[config.mk]
export PLATFORM = ihp-sg13g2
export DESIGN_NAME = request_unit
export DESIGN_NICKNAME = d
export VERILOG_FILES = /design/src/rtl/request_unit.sv
export SDC_FILE = /design/constraint.sdc
export NUM_CORES = 1
export LEC_CHECK = 0
export BUFFER_PORTS_ARGS = -buffer_cell sg13g2_buf_2
export CORE_MARGIN = 24
export CORE_UTILIZATION = 54
export DETAILED_ROUTE_END_ITERATION = 10
export GPL_TIMING_DRIVEN = 0
export PLACE_DENSITY = 0.86
export REMOVE_ABC_BUFFERS = 1
export SLEW_MARGIN = 5
export SYNTH_ARGS = -nofsm -noshare
export SYNTH_HDL_FRONTEND = slang
export SYNTH_SLANG_ARGS = --single-unit
[constraint.sdc]
create_clock -name CLK -period 1.2 [get_ports CLK]
set_input_delay 0.06 -clock CLK [delete_from_list [all_inputs] [get_ports CLK]]
set_output_delay 0.06 -clock CLK [all_outputs]
set_load 0.02 [all_outputs]
[src/rtl/request_unit.sv]
// Fetch/data request sequencer: issues instruction fetches, one outstanding data
// access at a time, and parks in a sticky halt until reset.
module request_unit #(
    parameter int CNT_W = 16
) (
    input  logic             CLK,
    input  logic             RST,
    input  logic             MemRead,
    input  logic             MemWrite,
    input  logic             mem_halt,
    input  logic             ihit,
    input  logic             dhit,
    output logic             iREN,
    output logic             dREN,
    output logic             dWEN,
    output logic             PC_EN,
    output logic             halt,
    output logic [CNT_W-1:0] stall_cnt
);

    typedef enum logic [1:0] {
        IDLE   = 2'd0,
        DWAIT  = 2'd1,
        HALTED = 2'd2
    } state_t;

    state_t             state_r;
    state_t             next_state_s;
    logic               dren_r;
    logic               dwen_r;
    logic               dren_next_s;
    logic               dwen_next_s;
    logic               iren_r;
    logic               halt_r;
    logic               pc_en_s;
    logic [CNT_W-1:0]   cnt_r;

    // Next-state, next data request and same-cycle PC strobe
    always_comb begin
        next_state_s = state_r;
        dren_next_s  = dren_r;
        dwen_next_s  = dwen_r;
        pc_en_s      = 1'b0;
        case (state_r)
            IDLE: begin
                dren_next_s = 1'b0;
                dwen_next_s = 1'b0;
                if (ihit) begin
                    if (mem_halt) begin
                        next_state_s = HALTED;
                    end else if (MemRead || MemWrite) begin
                        // A store wins over a load on an illegal double decode
                        next_state_s = DWAIT;
                        dwen_next_s  = MemWrite;
                        dren_next_s  = MemRead & ~MemWrite;
                    end else begin
                        pc_en_s = 1'b1;
                    end
                end else begin
                    next_state_s = IDLE;
                end
            end
            DWAIT: begin
                if (dhit) begin
                    pc_en_s      = 1'b1;
                    next_state_s = IDLE;
                    dren_next_s  = 1'b0;
                    dwen_next_s  = 1'b0;
                end else begin
                    next_state_s = DWAIT;
                end
            end
            HALTED: begin
                next_state_s = HALTED;
                dren_next_s  = 1'b0;
                dwen_next_s  = 1'b0;
            end
            default: begin
                next_state_s = IDLE;
                dren_next_s  = 1'b0;
                dwen_next_s  = 1'b0;
            end
        endcase
    end

    // State, request and status registers; iREN/halt are pre-decoded from next state
    always_ff @(posedge CLK) begin
        if (RST) begin
            state_r <= IDLE;
            dren_r  <= 1'b0;
            dwen_r  <= 1'b0;
            iren_r  <= 1'b1;
            halt_r  <= 1'b0;
        end else begin
            state_r <= next_state_s;
            dren_r  <= dren_next_s;
            dwen_r  <= dwen_next_s;
            iren_r  <= (next_state_s == IDLE);
            halt_r  <= (next_state_s == HALTED);
        end
    end

    // Stall counter: counts non-advancing cycles, wraps naturally, frozen once halted
    always_ff @(posedge CLK) begin
        if (RST) begin
            cnt_r <= {CNT_W{1'b0}};
        end else if (!pc_en_s && (state_r != HALTED)) begin
            cnt_r <= cnt_r + {{(CNT_W-1){1'b0}}, 1'b1};
        end else begin
            cnt_r <= cnt_r;
        end
    end

    assign iREN      = iren_r;
    assign dREN      = dren_r;
    assign dWEN      = dwen_r;
    assign halt      = halt_r;
    assign PC_EN     = pc_en_s;
    assign stall_cnt = cnt_r;

endmodule

* Word level (Yosys, flattened, before mapping)
Index checks and enable logic that the tools add are counted.
** Cells by class
- Magnitude comparators :: 0
- Bitwise gates (word level) :: 2
- Eq/ne operators :: 5
- Muxes and demuxes :: 19
- Div/mod/pow operators :: 0
- Multiply operators :: 0
- Add/sub/neg operators :: 1
- Shift operators :: 0
- Reduce and logical (&&, ||, !) cells :: 5
** Operators by type and width (count)
- $add 16x1->16 const B :: 1
- $mux 1 :: 12
- $mux 2 :: 3
- $pmux 1 s2 :: 3
- $pmux 2 s3 :: 1
- $eq 2x2->1 const B :: 2
- $logic_not 2->1 :: 2
- $ne 2x2->1 const B :: 2
- $eq 2x1->1 const B :: 1
- $and 1x1->1 :: 1
- $logic_and 1x1->1 :: 1
- $logic_not 1->1 :: 1
- $logic_or 1x1->1 :: 1
- $not 1->1 :: 1
** Storage, ports and cells
- RAM bits :: 0
- Memories kept :: 0
- Bits in registers :: 22
- Input port bits :: 7
- Bits in read-only memories :: 0
- Logic and storage cells :: 38
- Output and inout port bits :: 21
- Latch bits :: 0

* Depth between registers and ports, before layout
Gate-level depths: netlist of the first run.
- Depth in word-level cells :: 7
- Depth in mapped cells :: 5
- Mapped depth without buffers :: 4

* Least setup slack after synthesis of the first run
No wires, ideal clock.
- Kind :: register to register
- Start point :: register cnt_r[2], in the netlist stall_cnt[2]
- End point :: register cnt_r[13], in the netlist stall_cnt[13]
- Required time :: 1.078 ns
- Setup time :: 0.122 ns
- Setup slack :: 0.068 ns
- Clock period less this slack :: 1.132 ns
- Data arrival time :: 1.011 ns
- Stages on the path, launching flop included :: 6
- Path buffers :: 1
- Cell sequence :: dfrbpq_1 > nand2_1 > or3_1 > buf_1 > nor4_1 > mux2_1
** Between the ends
- Longest elaborated chain between the ends :: 1
** Ends and longest elaborated chain
- from (decl) :: RTL line 36 : logic [CNT_W-1:0] cnt_r;
- from (signal assigned) :: RTL line 106 : cnt_r <= {CNT_W{1'b0}};
- from (signal assigned) :: RTL line 108 : cnt_r <= cnt_r + {{(CNT_W-1){1'b0}}, 1'b1};
- from (signal assigned) :: RTL line 110 : cnt_r <= cnt_r;
- $add 16x1->16 :: RTL line 108
Every way passes these cells.
A chain may end at the register's enable or synchronous reset.

* Final worst setup path of the first run
- Start point :: register state_r[0]
- End point :: register cnt_r[10], in the netlist stall_cnt[10]
** Between the ends
- Longest elaborated chain between the ends :: 4
- Elaborated cells on any way between the ends :: 6
- Those cells by class :: eq/ne: 2; mux: 1; reduce/logical: 3
** Ends and longest elaborated chain
- from (decl) :: RTL line 27 : state_t state_r;
- from (signal assigned) :: RTL line 95 : state_r <= next_state_s;
- $eq 2x1->1 / $logic_not 2->1 (equally long branches) :: RTL line 44 : case (state_r)
- $pmux 1 s2 :: RTL line 44
- $logic_not 1->1 :: RTL line 107 : end else if (!pc_en_s && (state_r != HALTED)) begin
- $logic_and 1x1->1 * :: RTL line 107
Mark *: on every way between the ends. The rest lies on a longest branch, timed or not.

==> impl_metrics.py, run 1 <==
metrics = {
    "critical_path": {
        "endpoint_kind": "flip-flop",
        "critPathKind": "reg -> reg",
        "slowest_stage": "dfrbpq_2",
        "cp.required_ns": 1.28,
        "arrival_ns": 1.24,
        "crit_fanout": 8,
        "crit_chain": "nand2b_2 -> nor4_2 -> buf_2 -> buf_2 -> nor4_2 -> mux2_1",
        "slowest_delay_ns": 0.21,
        "cp-start-kind": "flip-flop",
    },
    "sta": {
        "timing.final.crit_share_pct": 96.1,
        "finalHoldViolCount": 0,
        "relSlewSlack_pct": 92.7,
        "slew_viol_final": 0,
        "fanout_violations": 0,
        "fin_ws_ns": 0.0463,
        "rsz0062_at_grt": "yes",
        "period_minus_slack_ns": 1.15,
        "tightest_slew_ns": 0.183,
        "setup_viol": 0,
        "skew_ns": 0.00652,
        "max_freq_mhz": 867,
    },
    "cells_and_area": {
        "antenna_cells": 0,
        "nets": 204,
        "final_util_pct": 73.6,
        "n_fill_cell": 173,
        "area_growth_pct": 29.2,
        "drive_gt1_share_pct": 27.8,
        "fin_area_um2": 2820,
    },
    "die": {
        "io_pins": 28,
        "row_count": 16,
        "core_area_um2": 3830,
        "initial_core_util_pct": 57.0,
        "die_h_um": 112,
        "dieArea_um2": 12400,
        "nWellTaps": 0,
        "die_w_um": 112,
    },
    "detailed_routing": {
        "routedWlPerCell_um": 23.2,
        "metal4_wirelength_um": 184,
        "drcViolationCount": 0,
        "drt_wl_total_um": 4590,
        "route.metal3.wl_um": 1830,
        "antenna_left": 0,
        "wl_metal2_um": 2570,
        "first_pass_iters": 4,
        "vias": 1078,
        "drt-initial-drc-count": 86,
        "viasPerCell": 5.44,
    },
    "power_and_ir_drop": {
        "p_leak_uw": 0.0784,
        "power_frac_seq_pct": 71.9,
        "p_sw_share_pct": 18.5,
        "ir_drop_mv": 6.70,
        "power_frac_comb_pct": 9.5,
        "power.switching_uw": 251,
        "power.internal_uw": 1100,
        "clkPwrFrac_pct": 18.6,
        "p_per_area_nw_per_um2": 480,
    },
    "clock_tree": {
        "clockRootBuffer": "buf_2",
        "path_clk_slew_ns": 0.07,
        "htree_levels": 2,
        "cts.sinks": 21,
        "clk_path_buf_depth": 2,
        "cts_made_buffers": 5,
        "insertion_delay_ns": 0.21,
        "cts_tree": "built",
    },
    "synth": {
        "yosysSeqAreaShare_pct": 47.1,
        "synth_cell_type_count": 26,
        "syn-cell-area_um2": 2180,
        "synth_area_per_cell_um2": 16.7,
        "syn_inst": 131,
        "yosys_register_bits": 21,
        "yosys_warnings": 1,
    },
    "place": {
        "port_buffers": 27,
        "placed_area_um2": 2580,
        "routabilityCongestion": 0.519,
        "place_ws_ns": -0.0327,
        "dp_hpwl_um": 3400,
    },
    "global_route": {
        "overflow": 0,
        "antenna_found_initial": 0,
        "grt_pass1_wl_um": 6960,
        "grt_pass1_vias": 1084,
        "grt_max_degree": 9,
        "track_usage_pct": 5.20,
    },
    "job": {
        "maxCapViolations": 0,
    },
    "outcome": {
        "status": "finished, final reports clean",
    },
    "min_path": {
        "hold_class": "in -> reg",
    },
}
state kept, by name, summed over array words and instances, names as in the netlist:
register,flops
stall_cnt,16
iREN,1
dREN,1
state_r,2
dWEN,1
layout make-up:
cell class | count | area (µm²) | share of cell area (%)
clock buffers | 5 | 45.4 | 1.61
clock inverters | 3 | 16.3 | 0.579
inverters | 5 | 27.2 | 0.965
multi-input cells | 97 | 1140 | 40.3
flip-flops and latches | 21 | 1030 | 36.6
tie cells | 21 | 152 | 5.41
repair buffers | 46 | 412 | 14.6
placed cells by master, fill, tap and decap left out, drive strengths merged:
| master | Yosys | final |
|---|---|---|
| nor3 | 5 | 5 |
| and4 | 1 | 1 |
| nand2 | 6 | 6 |
| nor2b | 16 | 16 |
| a22oi | 2 | 2 |
| buf | 7 | 51 |
| o21ai | 2 | 2 |
| a21oi | 4 | 4 |
| inv | 5 | 8 |
| nand4 | 2 | 2 |
| or2 | 1 | 1 |
| nand2b | 4 | 4 |
| dfrbpq | 21 | 21 |
| nand3b | 2 | 2 |
| mux2 | 14 | 14 |
| nor2 | 20 | 20 |
| and2 | 1 | 1 |
| or3 | 3 | 3 |
| tiehi | 1 | 21 |
| nand3 | 3 | 3 |
| nor4 | 11 | 11 |
logic make-up (layout without fill, tap and decap cells):
group / after synthesis / after routing / synth area share, %
other cells: 1 / 21 / 0.333
simple gates: 75 / 75 / 33.0
buf+inv: 12 / 59 / 4.41
mux: 14 / 14 / 11.6
flops: 21 / 21 / 47.1
compound gates: 8 / 8 / 3.49
worst paths after layout:
check | startpoint | to | slack [ns] | depth (start not counted)
setup / recovery | state_r[0] | stall_cnt[10] | 0.05 | 6
hold / removal | ihit | state_r[1] | 0.07 | 3
setup reg to reg | state_r[0] | stall_cnt[10] | 0.05 | 6
hold reg to reg | dREN | dREN | 0.34 | 2
what timing repair did:
item                                    CTS  global route
setup buffers                             2             6
pin swaps                                 1             1
endpoints found under the setup margin   12             9
gates resized for setup                   5            13
hold buffers                              0             0
endpoints found under the hold margin     0             0
power by group through the flow:
stage	Sequential, µW	Combinational (µW)	Clock, µW
global route	972	143	291
floorplan	997	54.1	0
global placement	989	102	0
CTS	972	118	257
detailed placement	991	114	0
finish	974	129	251
through the flow:
step | total power (µW) | std cells | hold slack [ns] | TNS [ns]
finish | 1350 | 198 | 0.0720 | 0
global route | 1410 | 198 | 0.0706 | -0.0501
CTS | 1350 | 192 | 0.0611 | 0
detailed placement | 1100 | 182 | 0.286 | -0.0816
global placement | 1090 | 171 | 0.264 | -3.45
floorplan | 1050 | 144 | 0.113 | -0.0808
critical path: cells and delay by family, from the launching register on:
kind,cells,cell delay (ns)
flops,1,0.21
simple gates,3,0.40
buf+inv,2,0.27
mux,1,0.15
metal layers:
metal   track usage, %  share of wire, %  vias to the layer above
Metal1               -                 -                      579
Metal2            14.6                56                      473
Metal3            7.13                40                       26
Metal4               0               4.0                        0
Metal5               0                 0                        -
synthesized netlist by cell type, drive strengths merged:
| cell type | number | area [µm²] |
|---|---|---|
| or3 | 3 | 41.7 |
| nor4 | 11 | 142 |
| nor3 | 5 | 59.9 |
| dfrbpq | 21 | 1030 |
| nor2b | 16 | 145 |
| nand2b | 4 | 36.3 |
| or2 | 1 | 9.07 |
| inv | 5 | 27.2 |
| o21ai | 2 | 18.1 |
| a21oi | 4 | 36.3 |
| nand4 | 2 | 21.8 |
| nand3 | 3 | 27.2 |
| nand2 | 6 | 43.5 |
| and4 | 1 | 14.5 |
| mux2 | 14 | 254 |
| and2 | 1 | 9.07 |
| nand3b | 2 | 25.4 |
| nor2 | 20 | 145 |
| a22oi | 2 | 21.7 |
| tiehi | 1 | 7.26 |
| buf | 7 | 68.9 |
Note: power is estimated with default switching activity, not from simulation.
==> run 2, diff against run 1 <==
Settings changed: CORE_UTILIZATION 54 to 50, PLACE_DENSITY 0.86 to 0.81.
==> impl_metrics.py, run 2 (synthesis gave the netlist of run 1 again) <==
metrics = {
    "outcome": {
        "status": "finished, final reports clean",
    },
    "critical_path": {
        "slowest_stage": "dfrbpq_1",
        "cp-start-kind": "flip-flop",
        "cp.required_ns": 1.28,
        "crit_chain": "nand2_1 -> or3_1 -> buf_4 -> nor4_1 -> mux2_1",
        "endpoint_kind": "flip-flop",
        "cpLargestDelayFamily": "simple AND/OR/NAND/NOR gates",
        "slowest_delay_ns": 0.23,
        "arrival_ns": 1.23,
        "path_buf_inv": 1,
        "crit_fanout": 8,
        "critPathKind": "reg -> reg",
    },
    "clock_tree": {
        "htree_levels": 2,
        "cts_tree": "built",
        "clockRootBuffer": "buf_2",
        "path_clk_slew_ns": 0.07,
        "cts.sinks": 21,
        "cts_made_buffers": 5,
        "cts_hold_buffers": 0,
        "clk_path_buf_depth": 2,
        "insertion_delay_ns": 0.20,
    },
    "global_route": {
        "grt_max_degree": 9,
        "overflow": 0,
        "track_usage_pct": 4.97,
        "grt_pass1_wl_um": 6930,
        "grt_pass1_vias": 1066,
        "antenna_found_initial": 0,
    },
    "power_and_ir_drop": {
        "p_leak_uw": 0.0893,
        "power.switching_uw": 241,
        "p_sw_share_pct": 17.9,
        "clkPwrFrac_pct": 18.3,
        "ir_drop_mv": 3.34,
        "power.internal_uw": 1100,
        "power_frac_comb_pct": 9.1,
        "power_frac_seq_pct": 72.6,
        "p_per_area_nw_per_um2": 483,
    },
    "die": {
        "dieArea_um2": 13000,
        "die_h_um": 114,
        "row_count": 16,
        "nWellTaps": 0,
        "core_area_um2": 3980,
        "die_w_um": 114,
        "initial_core_util_pct": 54.9,
        "io_pins": 28,
    },
    "sta": {
        "slew_viol_final": 0,
        "fin_ws_ns": 0.0529,
        "max_freq_mhz": 872,
        "worst_hold_slack_ns": 0.0774,
        "finalHoldViolCount": 0,
        "setup_viol": 0,
        "skew_ns": 0.00812,
        "tightest_slew_ns": 0.158,
        "timing.final.crit_share_pct": 95.6,
        "fanout_violations": 0,
        "relSlewSlack_pct": 93.7,
        "period_minus_slack_ns": 1.15,
    },
    "cells_and_area": {
        "fin_area_um2": 2780,
        "layout_commonest_cell": "buf_2",
        "stdcell_count": 192,
        "antenna_cells": 0,
        "area_growth_pct": 27.3,
        "final_util_pct": 69.8,
        "drive_gt1_share_pct": 28.6,
        "largest_reg_flops": 16,
        "final_cell_mix": "buf_2, tiehi, nor2_1",
        "nets": 198,
    },
    "detailed_routing": {
        "drt_wl_total_um": 4450,
        "drcViolationCount": 0,
        "vias": 1044,
        "drt-initial-drc-count": 56,
        "first_pass_iters": 4,
        "viasPerCell": 5.44,
        "routedWlPerCell_um": 23.2,
        "antenna_left": 0,
    },
    "min_path": {
        "hold_class": "in -> reg",
    },
    "place": {
        "dp_hpwl_um": 3460,
        "dp_cells": 182,
        "port_buffers": 27,
        "placed_area_um2": 2580,
        "routabilityCongestion": 0.466,
        "place_ws_ns": -0.0710,
    },
    "job": {
        "maxCapViolations": 0,
    },
}
-- run 2: cell count changes in the layout (fill, tap and decap cells not counted), sizes merged --
cell / delta
buf: -6
-- run 2: metrics by stage --
step                       TNS [ns]  total power, µW
after floorplan             -0.0808             1050
after global placement        -3.07             1090
after detailed placement     -0.340             1100
after CTS                         0             1340
after global routing      -0.000791             1390
final                             0             1340
-- run 2: repair_timing --
action,4_1_cts,5_1_grt
hold endpoints to repair,0,0
gates resized for setup,7,12
setup buffers,2,0
pin swaps,1,0
endpoints found under the setup margin,9,13
-- run 2: power groups by stage --
| stage | sequential (µW) | combinational (µW) | clock, µW |
|---|---|---|---|
| 2_1_floorplan | 997 | 54.1 | 0 |
| 3_3_place_gp | 989 | 101 | 0 |
| 3_5_place_dp | 990 | 113 | 0 |
| 4_1_cts | 972 | 117 | 254 |
| 5_1_grt | 973 | 134 | 287 |
| 6_report | 975 | 122 | 246 |
-- run 2: worst paths after layout --
| kind | slack, ns | end | startpoint | cells after the start |
|---|---|---|---|---|
| hold reg to reg | 0.31 | state_r[1] | state_r[0] | 1 |
| setup / recovery | 0.05 | stall_cnt[9] | stall_cnt[4] | 5 |
| setup reg to reg | 0.05 | stall_cnt[9] | stall_cnt[4] | 5 |
| hold / removal | 0.08 | dWEN | MemWrite | 3 |
-- run 2: layout make-up --
cell class | instances | area [µm²]
clock inverter | 3 | 16.3
clock buffer | 5 | 45.4
inverter | 5 | 27.2
tie | 21 | 152
timing repair buffer | 40 | 370
fill | 188 | 1200
multi-input combinational | 97 | 1130
sequential | 21 | 1040
-- run 2: metal layers --
layer   vias up  GRT usage, %  wire length [µm]
Metal2      462          13.9              2640
Metal1      566             -                 -
Metal4        0             0                79
Metal3       16          6.83              1730
Metal5        -             0                 0
-- run 2: worst register-to-register path, delay by kind of cell, from the launching register on --
family / cells / stage delay, ns
buffers and inverters: 1 / 0.13
multiplexers: 1 / 0.20
AND/OR/NAND/NOR: 3 / 0.47
flip-flops: 1 / 0.23
==> run 3, diff against run 2 <==
Settings changed: PLACE_DENSITY 0.81 to 0.84.
==> impl_metrics.py, run 3 (synthesis gave the netlist of run 1 again) <==
metrics = {
    "critical_path": {
        "arrival_ns": 1.23,
        "cp-start-kind": "flip-flop",
        "slowest_delay_ns": 0.22,
        "ff2ff_path_depth": 6,
        "slowest_stage": "dfrbpq_2",
        "crit_chain": "nand2b_1 -> nor4_2 -> buf_1 -> buf_4 -> nor4_1 -> mux2_1",
        "cp.required_ns": 1.28,
        "critPathKind": "reg -> reg",
        "endpoint_kind": "flip-flop",
        "crit_fanout": 8,
    },
    "detailed_routing": {
        "vias": 1034,
        "routedWlPerCell_um": 22.8,
        "antenna_left": 0,
        "drcViolationCount": 0,
        "viasPerCell": 5.39,
        "first_pass_iters": 4,
        "drt-initial-drc-count": 81,
        "drt_wl_total_um": 4370,
    },
    "place": {
        "port_buffers": 27,
        "dp_cells": 182,
        "routabilityCongestion": 0.464,
        "dp_hpwl_um": 3370,
        "placed_area_um2": 2580,
        "place_ws_ns": -0.0853,
    },
    "cells_and_area": {
        "fin_area_um2": 2790,
        "layout_commonest_cell": "buf_2",
        "final_util_pct": 70.2,
        "largest_reg_flops": 16,
        "nets": 198,
        "stdcell_count": 192,
        "antenna_cells": 0,
        "area_growth_pct": 27.8,
        "drive_gt1_share_pct": 29.7,
        "final_cell_mix": "buf_2, tiehi, nor2_1",
    },
    "job": {
        "maxCapViolations": 0,
    },
    "sta": {
        "relSlewSlack_pct": 93.0,
        "setup_viol": 0,
        "rsz0062_at_grt": "no",
        "max_freq_mhz": 871,
        "slew_viol_final": 0,
        "finalHoldViolCount": 0,
        "worst_hold_slack_ns": 0.0655,
        "fin_ws_ns": 0.0522,
        "tightest_slew_ns": 0.175,
        "fanout_violations": 0,
        "skew_ns": 0.00761,
        "period_minus_slack_ns": 1.15,
        "timing.final.crit_share_pct": 95.6,
    },
    "die": {
        "die_h_um": 114,
        "core_area_um2": 3980,
        "initial_core_util_pct": 54.9,
        "io_pins": 28,
        "die_w_um": 114,
        "dieArea_um2": 13000,
        "nWellTaps": 0,
        "row_count": 16,
    },
    "global_route": {
        "grt_max_degree": 9,
        "track_usage_pct": 4.65,
        "antenna_found_initial": 0,
        "grt_pass1_wl_um": 6600,
        "grt_pass1_vias": 1086,
        "overflow": 0,
    },
    "clock_tree": {
        "insertion_delay_ns": 0.20,
        "cts.sinks": 21,
        "htree_levels": 2,
        "cts_tree": "built",
        "clk_path_buf_depth": 2,
        "clockRootBuffer": "buf_2",
        "path_clk_slew_ns": 0.06,
        "cts_made_buffers": 5,
    },
    "power_and_ir_drop": {
        "ir_drop_mv": 2.17,
        "p_leak_uw": 0.0879,
        "p_per_area_nw_per_um2": 482,
    },
    "min_path": {
        "hold_path_depth": 3,
        "hold_class": "in -> reg",
    },
    "outcome": {
        "status": "finished, final reports clean",
    },
}
[run 3: final timing paths]
kind                   start            end  slack (ns)
setup reg to reg  state_r[0]  stall_cnt[11]        0.05
setup / recovery  state_r[0]  stall_cnt[11]        0.05
hold / removal          ihit     state_r[1]        0.07
hold reg to reg   state_r[0]     state_r[1]        0.30
[run 3: metal layers]
layer | part of all wire (%) | vias to the layer above | global-route usage, % | wire [µm]
Metal5 | 0 | - | 0 | 0
Metal4 | 1.6 | 0 | 0.148 | 69
Metal3 | 37 | 14 | 6.66 | 1600
Metal2 | 62 | 454 | 12.5 | 2700
Metal1 | - | 566 | - | -
[run 3: through the flow]
step / setup TNS [ns] / total power (µW)
2_1_floorplan: -0.0808 / 1050
3_3_place_gp: -3.03 / 1090
3_5_place_dp: -0.376 / 1100
4_1_cts: 0 / 1340
5_1_grt: 0 / 1390
6_report: 0 / 1340
[run 3: critical path: cells and delay by family (launching register included)]
family,cells,cell delay [ns]
muxes,1,0.20
and+or+nand+nor,3,0.36
buffers and inverters,2,0.27
DFF,1,0.22
[run 3: power by group]
part           internal [µW]  switching (µW)
registers                963            13.1
logic                   49.1            75.3
clock network           90.8             154
total                   1100             242
[run 3: cell type report]
type	count	area, µm²
tie	21	152
clock buffer	5	45.4
inverter	5	27.2
sequential	21	1040
multi-input combinational	97	1140
clock inverter	3	16.3
timing repair buffer	40	370
fill	192	1190
[run 3: what timing repair did]
action                                  in CTS  in global routing
endpoints found under the setup margin      11                  9
setup buffers                                1                  1
hold endpoints to repair                     0                  0
gates resized for setup                      5                 16
pin swaps                                    1                  1
hold buffers                                 0                  0
